## config.mk

```make
export PLATFORM = asap7
export DESIGN_NAME = uart_recv
export DESIGN_NICKNAME = d
export VERILOG_FILES = /design/src/rtl/uart_recv.sv
export SDC_FILE = /design/constraint.sdc
export NUM_CORES = 1
export LEC_CHECK = 0
export ABC_AREA = 1
export BUFFER_PORTS_ARGS = -buffer_cell BUFx2_ASAP7_75t_R
export CAP_MARGIN = 20
export CORE_UTILIZATION = 60
export CORNER = TC
export CTS_BUF_LIST = BUFx16f_ASAP7_75t_R
export DETAILED_ROUTE_END_ITERATION = 6
export PLACE_DENSITY = 0.81
export SYNTH_ARGS = -nofsm -noshare
export SYNTH_HDL_FRONTEND = slang
export SYNTH_SLANG_ARGS = --single-unit
export TNS_END_PERCENT = 50
```

## constraint.sdc

```tcl
# times in ps, capacitances in fF
create_clock -name clk_i -period 300 [get_ports clk_i]
set_clock_uncertainty 5 [all_clocks]
set_input_delay 60 -clock clk_i [delete_from_list [all_inputs] [get_ports clk_i]]
set_output_delay 60 -clock clk_i [all_outputs]
set_load 2 [all_outputs]
```

## src/rtl/uart_recv.sv

```systemverilog
// 8N1 UART receiver: synchronises the RX line, samples each bit at mid-bit and
// delivers a byte with a one-cycle done strobe, or a one-cycle frame-error strobe.
module uart_recv #(
    parameter int unsigned CLK_FREQ = 50000000,
    parameter int unsigned UART_BPS = 115200
) (
    input  logic       clk_i,
    input  logic       rst_n_i,
    input  logic       uart_rxd_i,
    output logic [7:0] uart_dout_o,
    output logic       uart_done_o,
    output logic       uart_frame_err_o,
    output logic       uart_rx_busy_o
);

    localparam int unsigned BPS_CNT = CLK_FREQ / UART_BPS;
    localparam int unsigned HALF    = BPS_CNT / 2;
    localparam int unsigned CNT_W   = $clog2(BPS_CNT);
    localparam logic [CNT_W-1:0] CNT_MAX = CNT_W'(BPS_CNT - 1);
    localparam logic [CNT_W-1:0] CNT_MID = CNT_W'(HALF - 1);

    typedef enum logic [1:0] {StIdle, StStart, StData, StStop} state_e;

    state_e           state_q;
    logic             rx_s1_q, rx_s2_q, rx_s3_q;
    logic [CNT_W-1:0] clk_cnt_q;
    logic [3:0]       bit_cnt_q;
    logic [7:0]       shift_q;
    logic [7:0]       dout_q;
    logic             done_q, err_q, busy_q;

    logic start_edge, mid, wrap;

    assign start_edge = rx_s3_q & ~rx_s2_q;
    // Counter is cleared on the edge cycle, so cycle E+k holds k-1: mid-bit is HALF-1.
    assign mid        = (clk_cnt_q == CNT_MID);
    assign wrap       = (clk_cnt_q == CNT_MAX);

    always_ff @(posedge clk_i or negedge rst_n_i) begin
        if (!rst_n_i) begin
            rx_s1_q <= 1'b1;
            rx_s2_q <= 1'b1;
            rx_s3_q <= 1'b1;
        end else begin
            rx_s1_q <= uart_rxd_i;
            rx_s2_q <= rx_s1_q;
            rx_s3_q <= rx_s2_q;
        end
    end

    always_ff @(posedge clk_i or negedge rst_n_i) begin
        if (!rst_n_i) begin
            state_q   <= StIdle;
            clk_cnt_q <= '0;
            bit_cnt_q <= '0;
            shift_q   <= '0;
            dout_q    <= '0;
            done_q    <= 1'b0;
            err_q     <= 1'b0;
            busy_q    <= 1'b0;
        end else begin
            done_q <= 1'b0;
            err_q  <= 1'b0;
            if (state_q != StIdle) begin
                if (wrap) begin
                    clk_cnt_q <= '0;
                    bit_cnt_q <= bit_cnt_q + 4'd1;
                end else begin
                    clk_cnt_q <= clk_cnt_q + 1'b1;
                end
            end
            unique case (state_q)
                StIdle: begin
                    if (start_edge) begin
                        state_q   <= StStart;
                        busy_q    <= 1'b1;
                        clk_cnt_q <= '0;
                        bit_cnt_q <= '0;
                    end
                end
                StStart: begin
                    if (mid && rx_s2_q) begin
                        state_q <= StIdle;
                        busy_q  <= 1'b0;
                    end else if (wrap) begin
                        state_q <= StData;
                    end
                end
                StData: begin
                    if (mid) begin
                        shift_q <= {rx_s2_q, shift_q[7:1]};
                    end
                    if (wrap && (bit_cnt_q == 4'd8)) begin
                        state_q <= StStop;
                    end
                end
                StStop: begin
                    // Leave at mid-stop so a back-to-back start edge is not missed.
                    if (mid) begin
                        if (rx_s2_q) begin
                            dout_q <= shift_q;
                            done_q <= 1'b1;
                        end else begin
                            err_q <= 1'b1;
                        end
                        state_q <= StIdle;
                        busy_q  <= 1'b0;
                    end
                end
            endcase
        end
    end

    assign uart_dout_o      = dout_q;
    assign uart_done_o      = done_q;
    assign uart_frame_err_o = err_q;
    assign uart_rx_busy_o   = busy_q;

endmodule

```

==> flow_summary.yaml, run 1 <==
floorplan:
  start_util: 0.621
  core_area_sq_um: 46.3
  die_x_um: 8.92
  pin_count: 14
  placementRows: 25
  dieArea_sq_um: 79.6
  fp.dieH_um: 8.92
cells_and_area:
  regArea_sq_um: 14.0
  drive_above_1_share: 0.214
  nNetsFinal: 254
  diodes: 0
  layout.cells.non_filler: 302
  utilization: 0.739
  nFillCells: 223
  multiInputGateArea_sq_um: 12.2
  syn2layout_area_growth_pct: 19.1
power:
  internal_power_w: 0.000279
  switching_share: 0.361
  combPwrFrac: 0.267
  sequentialPowerShare: 0.308
  cellPowerDensity_mw_per_mm2: 12700
  leakagePower_nw: 25.0
  ir_worst_vdd_mv: 4.58
  p_switching_w: 0.000157
  clock_power_share: 0.425
timing:
  hold_violations: 0
  fin_crit_sh: 0.929
  max_freq_mhz: 3590
  max_slew_margin: 0.645
  layout_setup_ws_ps: 21.2
  post-route-min-period_ps: 279
  rsz0062_at_grt: "no"
  tightest_slew_ps: 113
  fin_hold_ws_ps: 16.9
  setup_viol: 0
  fin_tns_setup_ps: 0
  drv_slew: 0
logic_synthesis:
  ys_warn_count: 1
  synthTopCellsByCount: "37 x DFFASRHQNx1, 35 x INVx1, 22 x NOR2x1"
  yosysMostFrequentCell: "DFFASRHQNx1"
  async_reset_ff_frac: 1.00
  yosysTopAreaCell: "DFFASRHQNx1"
  synthCells: 196
  synth_seq_cells: 37
  syn_avg_cell_area_sq_um: 0.147
  yosysTopAreaCellShare: 0.488
  syn_area_sq_um: 28.7
  synth_seq_area_share: 0.488
  ys.flop_type: "DFFASRHQNx1"
  ys_types: 31
  netlist_top_cells_area: "DFFASRHQNx1 49%, OAI21x1 7.7%, NOR2x1 6.7%, NAND2x1 5.5%, INVx1 5.3%"
setup_path:
  cp_max_fo: 15
  worstSetupPathType: "flip-flop to flip-flop"
  r2r-end: "shift_q[6]$_DFFE_PN0P_"
  end_kind: "flip-flop"
  worstSetupStartpointType: "flip-flop"
  worstPathArrival_ps: 296
  r2r_cells: 6
  cp.required_ps: 317
  r2r_start: "clk_cnt_q[0]$_DFF_PN0_"
  r2r_setup_slack_ps: 21
  startpoint: "clk_cnt_q[0]$_DFF_PN0_"
worst_hold_path:
  whs_endpoint: "rx_s1_q$_DFF_PN1_"
  hold_class: "input port to flip-flop"
  hp-start: "uart_rxd_i"
  worstHoldPathCells: 1
clocking:
  insertion_delay_ps: 40
  clk_pin_slew_ps: 11
  cts_tree: "built"
  root_buffer: "BUFx16f"
  cts_made_buffers: 5
  cts_buffer_depth: 2
  cts.sinks: 37
  cts-resized-gates: 0
  cts.hold.buffers_added: 0
  h-tree-depth: 2
  postCtsSetupBuffers: 0
routing:
  m4WireLength_um: 43
  routed_via_density: 5.94
  wl_m2_um: 174
  vias: 1793
  drt_iter0_markers: 26
  post-route-drc-count: 0
  wl_per_cell_um: 1.46
  wl_m3_um: 213
  wirelength_um: 441
  firstDrtPassIters: 2
  ant_nets: 0
grt:
  grt_use_total: 0.0759
  grt_overflow_total: 0
  grt_pass1_wl_um: 752
  grt_max_degree: 26
  grt_pass1_vias: 1667
run_status:
  status: "complete, no violations"
run:
  max_cap_violations: 0
placement:
  place_inst: 294
  dp_hpwl_um: 333
  gp_congestion: 0.520
  portBuffers: 13
  pre_cts_slack_ps: 26.5
==> registers in the layout (all words and copies together), names as in the netlist <==
name and flops:
uart_dout_o 8, rx_s1_q 1, state_q 2, uart_done_o 1
clk_cnt_q 9, uart_frame_err_o 1, rx_s3_q 1, rx_s2_q 1
bit_cnt_q 4, uart_rx_busy_o 1, shift_q 8
==> metrics by stage <==
stage	cell area [sq um]	power (W)
after floorplan	30.3	0.000236
after global placement	32.4	0.000250
after detailed placement	32.4	0.000251
after CTS	34.2	0.000438
after global routing	34.2	0.000450
final	34.2	0.000436
==> critical path: stages (launching register included) <==
cell	delay [ps]
DFFASRHQNx1	84
NAND2x2	27
NOR2x2	21
NAND3x2	32
NOR2x2	44
NAND2x1	20
OA21x2	23
==> worst max path at each step <==
stage	end	slack (ps)	cells past startpoint
6_report	shift_q[6]$_DFFE_PN0P_	21	6
5_1_grt	shift_q[4]$_DFFE_PN0P_	8	6
4_1_cts	shift_q[4]$_DFFE_PN0P_	23	6
3_5_place_dp	shift_q[4]$_DFFE_PN0P_	26	6
3_3_place_gp	shift_q[4]$_DFFE_PN0P_	30	6
2_1_floorplan	shift_q[6]$_DFFE_PN0P_	33	7
==> cells by family (layout without fill, tap and decap cells) <==
logic type	count (synthesis)	count (layout)	synth area share
xor gates and xnor gates	2	2	0.0112
DFF	37	37	0.488
other	1	37	0.00152
buffers and inverters	43	63	0.0868
and+or+nand+nor	71	71	0.250
AOI/OAI and AO/OA	42	42	0.162
==> power by group through the flow <==
stage                     Combinational, W  Clock, W  Sequential (W)
after floorplan                   0.000107         0        0.000129
final                             0.000117  0.000185        0.000134
after global routing              0.000123  0.000192        0.000135
after detailed placement          0.000115         0        0.000136
after CTS                         0.000117  0.000187        0.000134
after global placement            0.000115         0        0.000135
==> layout make-up <==
cell class / count / share of cell area
Clock buffer: 5 / 0.0469
Clock inverter: 3 / 0.00767
Inverter: 37 / 0.0494
Multi-Input combinational cell: 115 / 0.356
Sequential cell: 37 / 0.410
Tap cell: 50 / 0.0426
Tie cell: 37 / 0.0473
Timing Repair Buffer: 18 / 0.0405
==> cell usage in the layout, fill, tap and decap left out <==
cell	Yosys	layout
AND3x2	1	1
OR3x1	2	2
INVx6	0	1
NOR2x1	22	22
XOR2x2	2	2
OR2x2	1	1
NOR2x2	2	2
OA21x2	6	6
AND2x4	1	1
OR4x2	5	5
AND3x1	5	5
INVx2	1	2
TIEHIx1	1	37
AND4x1	1	1
NAND3x1	3	3
NAND2x1	18	18
AND2x2	5	5
OR4x1	1	1
OAI21x1	19	19
OAI22x1	3	3
AO21x1	8	8
INVx5	1	1
BUFx2	1	13
INVx4	0	1
NAND2x2	2	2
NAND3x2	1	1
NOR3x1	1	1
AOI21x1	6	6
BUFx16f	0	5
INVx1	35	35
DFFASRHQNx1	37	37
BUFx3	2	5
==> per-layer routing <==
layer,share of wire,global-route usage,vias to the layer above
M5,0.020,0.0264,0
M3,0.48,0.140,86
M4,0.098,0.0273,11
M7,0,0,-
M1,-,-,687
M2,0.39,0.180,1009
M6,0,0,0
Note: power is estimated with default switching activity, not from simulation.
==> run 2, diff against run 1 <==
--- a/config.mk
+++ b/config.mk
@@ -10,7 +10,7 @@
 export CAP_MARGIN = 20
 export CORE_UTILIZATION = 60
 export CORNER = TC
-export CTS_BUF_LIST = BUFx16f_ASAP7_75t_R
+export CTS_BUF_LIST = BUFx8_ASAP7_75t_R BUFx16f_ASAP7_75t_R
 export DETAILED_ROUTE_END_ITERATION = 6
 export PLACE_DENSITY = 0.81
 export SYNTH_ARGS = -nofsm -noshare
==> flow_summary.yaml, run 2 (synthesis results as in run 1) <==
setup_path:
  r2r_setup_slack_ps: 21
  end_kind: "flip-flop"
  cp.required_ps: 326
  r2r_start: "clk_cnt_q[0]$_DFF_PN0_"
  r2r-end: "shift_q[4]$_DFFE_PN0P_"
  worstSetupStartpointType: "flip-flop"
  worstPathArrival_ps: 304
  r2r_cells: 6
  cp_max_fo: 15
  worstSetupPathType: "flip-flop to flip-flop"
clocking:
  h-tree-depth: 2
  clk_pin_slew_ps: 16
  cts_made_buffers: 5
  cts.hold.buffers_added: 0
  postCtsSetupBuffers: 0
  cts_tree: "built"
  root_buffer: "BUFx8"
  cts-resized-gates: 0
  cts.sinks: 37
  insertion_delay_ps: 48
  cts_buffer_depth: 2
placement:
  dp_hpwl_um: 333
  portBuffers: 13
  dpl_cell_area_sq_um: 32.4
  place_inst: 294
  gp_congestion: 0.520
power:
  cellPowerDensity_mw_per_mm2: 10900
  ir_worst_vdd_mv: 3.62
  leakagePower_nw: 23.6
timing:
  hold_violations: 0
  setup_viol: 0
  max_slew_margin: 0.644
  fin_tns_setup_ps: 0
  max_freq_mhz: 3590
  tightest_slew_ps: 114
  fin_crit_sh: 0.929
  fin_hold_ws_ps: 7.85
  drv_slew: 0
  rsz0062_at_grt: "no"
  post-route-min-period_ps: 279
grt:
  grt_overflow_total: 0
  grt_use_total: 0.0742
  grt_max_degree: 26
  grt_pass1_vias: 1678
  grt_pass1_wl_um: 736
floorplan:
  die_x_um: 8.92
  fp.dieH_um: 8.92
  start_util: 0.621
  dieArea_sq_um: 79.6
  core_area_sq_um: 46.3
  placementRows: 25
  pin_count: 14
routing:
  routed_via_density: 5.83
  drt_iter0_markers: 29
  vias: 1762
  ant_nets: 0
  wl_per_cell_um: 1.42
  firstDrtPassIters: 4
  wirelength_um: 430
  post-route-drc-count: 0
worst_hold_path:
  hold_class: "input port to flip-flop"
  worstHoldPathCells: 1
  whs_endpoint: "rx_s1_q$_DFF_PN1_"
  hp-start: "uart_rxd_i"
cells_and_area:
  largest_reg_flops: 9
  syn2layout_area_growth_pct: 16.5
  diodes: 0
  largest-register: "clk_cnt_q"
  nNetsFinal: 254
  mostFrequentLayoutCells: "37 x DFFASRHQNx1, 37 x TIEHIx1, 35 x INVx1"
  regArea_sq_um: 14.0
  drive_above_1_share: 0.214
  multiInputGateArea_sq_um: 12.2
  final_area_sq_um: 33.5
  layout.cells.non_filler: 302
  nFillCells: 233
run_status:
  status: "complete, no violations"
run:
  max_cap_violations: 0
run 2: cell types whose count changed in the layout (fill, tap and decap cells not counted):
cell     delta
BUFx8       +5
BUFx16f     -5
run 2: area by class of cell:
| type | instances | share of cell area |
|---|---|---|
| Clock buffer | 5 | 0.0261 |
| Clock inverter | 3 | 0.00784 |
| Inverter | 37 | 0.0505 |
| Multi-Input combinational cell | 115 | 0.364 |
| Sequential cell | 37 | 0.419 |
| Tap cell | 50 | 0.0435 |
| Tie cell | 37 | 0.0483 |
| Timing Repair Buffer | 18 | 0.0414 |
run 2: critical path, stage by stage, from the launching register on:
cell         delay, ps
DFFASRHQNx1         85
NAND2x2             27
NOR2x2              21
NAND3x2             31
NOR2x2              44
NAND2x1             20
OA21x2              24
run 2: how the worst max path moves through the flow:
| stage | endpoint | start |
|---|---|---|
| finish | shift_q[4]$_DFFE_PN0P_ | clk_cnt_q[0]$_DFF_PN0_ |
| global route | shift_q[4]$_DFFE_PN0P_ | clk_cnt_q[0]$_DFF_PN0_ |
| CTS | shift_q[4]$_DFFE_PN0P_ | clk_cnt_q[0]$_DFF_PN0_ |
| detailed placement | shift_q[4]$_DFFE_PN0P_ | clk_cnt_q[0]$_DFF_PN0_ |
| global placement | shift_q[4]$_DFFE_PN0P_ | clk_cnt_q[0]$_DFF_PN0_ |
| floorplan | shift_q[6]$_DFFE_PN0P_ | clk_cnt_q[5]$_DFF_PN0_ |
run 2: metal layers:
metal  track usage  vias to the layer above  routed length, um
M2           0.180                      976                168
M3           0.132                       87                204
M6               0                        0                  0
M4          0.0289                       12                 46
M1               -                      687                  -
M5          0.0247                        0                 10
M7               0                        -                  0
run 2: per-stage QoR:
| stage | util | worst slack [ps] | power [W] |
|---|---|---|---|
| floorplan | - | 32.5 | 0.000236 |
| global placement | 0.699 | 29.6 | 0.000250 |
| detailed placement | 0.699 | 26.5 | 0.000251 |
| CTS | 0.723 | 21.5 | 0.000368 |
| global route | 0.723 | 7.04 | 0.000380 |
| finish | 0.723 | 21.3 | 0.000366 |
run 2: where the power goes:
| group | internal (W) | switching, W | leakage (nW) |
|---|---|---|---|
| clock network | 0.0000617 | 0.0000552 | 1.50 |
| logic | 0.0000449 | 0.0000707 | 16.7 |
| registers | 0.000113 | 0.0000204 | 5.48 |
==> run 3, diff against run 2 <==
--- a/config.mk
+++ b/config.mk
@@ -11,8 +11,10 @@
 export CORE_UTILIZATION = 60
 export CORNER = TC
 export CTS_BUF_LIST = BUFx8_ASAP7_75t_R BUFx16f_ASAP7_75t_R
+export CTS_CLUSTER_SIZE = 20
 export DETAILED_ROUTE_END_ITERATION = 6
 export PLACE_DENSITY = 0.81
+export RECOVER_POWER = 50
 export SYNTH_ARGS = -nofsm -noshare
 export SYNTH_HDL_FRONTEND = slang
 export SYNTH_SLANG_ARGS = --single-unit
==> flow_summary.yaml, run 3 (synthesis results as in run 1) <==
run_status:
  status: "complete, no violations"
cells_and_area:
  diodes: 0
  layout.cells.non_filler: 302
  largest-register: "clk_cnt_q"
  mostFrequentLayoutCells: "37 x DFFASRHQNx1, 37 x TIEHIx1, 35 x INVx1"
  nNetsFinal: 254
  drive_above_1_share: 0.214
  syn2layout_area_growth_pct: 16.5
  largest_reg_flops: 9
  final_area_sq_um: 33.5
grt:
  grt_use_m2: 0.180
  grt_pass1_vias: 1678
  m4_usage: 0.0289
  m3_usage: 0.132
  busiest_layer: "M2"
  grt_overflow_total: 0
  grt_pass1_wl_um: 736
  grt_max_degree: 26
  grt_use_total: 0.0742
power:
  ir_worst_vdd_mv: 3.62
  cellPowerDensity_mw_per_mm2: 10900
  finalPower_w: 0.000366
  leakagePower_nw: 23.6
timing:
  drv_slew: 0
  max_slew_margin: 0.645
  setup_viol: 0
  fin_crit_sh: 0.929
  tightest_slew_ps: 114
  fin_tns_setup_ps: 0
  rsz0062_at_grt: "no"
  hold_violations: 0
  fin_hold_ws_ps: 7.85
  max_freq_mhz: 3590
  post-route-min-period_ps: 279
setup_path:
  crit_path_cell_trace: "NAND2x2 > NOR2x2 > NAND3x2 > NOR2x2 > NAND2x1 > OA21x2"
  cp_num_buf_inv: 0
  end_kind: "flip-flop"
  cp_slowest_cell: "DFFASRHQNx1"
  max_stage_delay_ps: 85
  cp.required_ps: 326
  worstPathArrival_ps: 304
  crit_family: "simple AND/OR/NAND/NOR gates"
  r2r_setup_slack_ps: 21
  worstSetupStartpointType: "flip-flop"
  cpMostUsedCell: "NOR2x2"
  cp_max_fo: 15
  worstSetupPathType: "flip-flop to flip-flop"
clocking:
  cts-resized-gates: 0
  cts_tree: "built"
  cts.sinks: 37
  postCtsSetupBuffers: 0
  h-tree-depth: 2
  cts_made_buffers: 5
  cts.hold.buffers_added: 0
  cts_buffer_depth: 2
  root_buffer: "BUFx8"
  insertion_delay_ps: 48
  clk_pin_slew_ps: 16
floorplan:
  placementRows: 25
  pin_count: 14
  dieArea_sq_um: 79.6
  fp.dieH_um: 8.92
  core_area_sq_um: 46.3
  start_util: 0.621
  die_x_um: 8.92
placement:
  dpl_cell_area_sq_um: 32.4
  gp_congestion: 0.520
  place_inst: 294
  dp_hpwl_um: 333
  portBuffers: 13
routing:
  firstDrtPassIters: 4
  drt_iter0_markers: 31
  wirelength_um: 430
  ant_nets: 0
  wl_per_cell_um: 1.42
  routed_via_density: 5.83
  vias: 1762
  post-route-drc-count: 0
run:
  max_cap_violations: 0
worst_hold_path:
  hold_class: "input port to flip-flop"
run 3: changes by cell type in the layout (fill, tap and decap cells not counted):
cell / before / now
BUFx2: 13 / 14
BUFx3: 5 / 4
run 3: per-layer routing:
metal,vias to the layer above,wire length [um]
M1,687,-
M3,87,204
M2,976,168
M5,0,10
M6,0,0
M4,12,46
M7,-,0
run 3: layout make-up:
| class | instances | area [sq um] |
|---|---|---|
| fillers | 233 | 12.8 |
| well taps | 50 | 1.46 |
| flip-flops and latches | 37 | 14.0 |
| clock inverters | 3 | 0.262 |
| clock buffers | 5 | 0.875 |
| repair buffers | 18 | 1.37 |
| multi-input cells | 115 | 12.2 |
| tie cells | 37 | 1.62 |
| inverters | 37 | 1.69 |
run 3: path summary, 6_finish.rpt:
| path | from | depth (start not counted) | end |
|---|---|---|---|
| max | clk_cnt_q[0]$_DFF_PN0_ | 6 | shift_q[4]$_DFFE_PN0P_ |
| min | uart_rxd_i | 1 | rx_s1_q$_DFF_PN1_ |
| max reg2reg | clk_cnt_q[0]$_DFF_PN0_ | 6 | shift_q[4]$_DFFE_PN0P_ |
| min reg2reg | rx_s1_q$_DFF_PN1_ | 1 | rx_s2_q$_DFF_PN1_ |
| max in group asynchronous | rst_n_i | 2 | shift_q[4]$_DFFE_PN0P_ |
| min in group asynchronous | rst_n_i | 1 | clk_cnt_q[2]$_DFF_PN0_ |
run 3: through the flow:
step                      setup WS [ps]  utilization
after floorplan                    32.5            -
after global placement             29.6        0.699
after detailed placement           26.5        0.699
after CTS                          21.5        0.723
after global routing               7.04        0.723
final                              21.3        0.723
run 3: where the power goes:
group | internal (W) | total [W] | switching [W]
Clock | 0.0000617 | 0.000117 | 0.0000552
Combinational | 0.0000448 | 0.000115 | 0.0000707
Sequential | 0.000113 | 0.000134 | 0.0000204
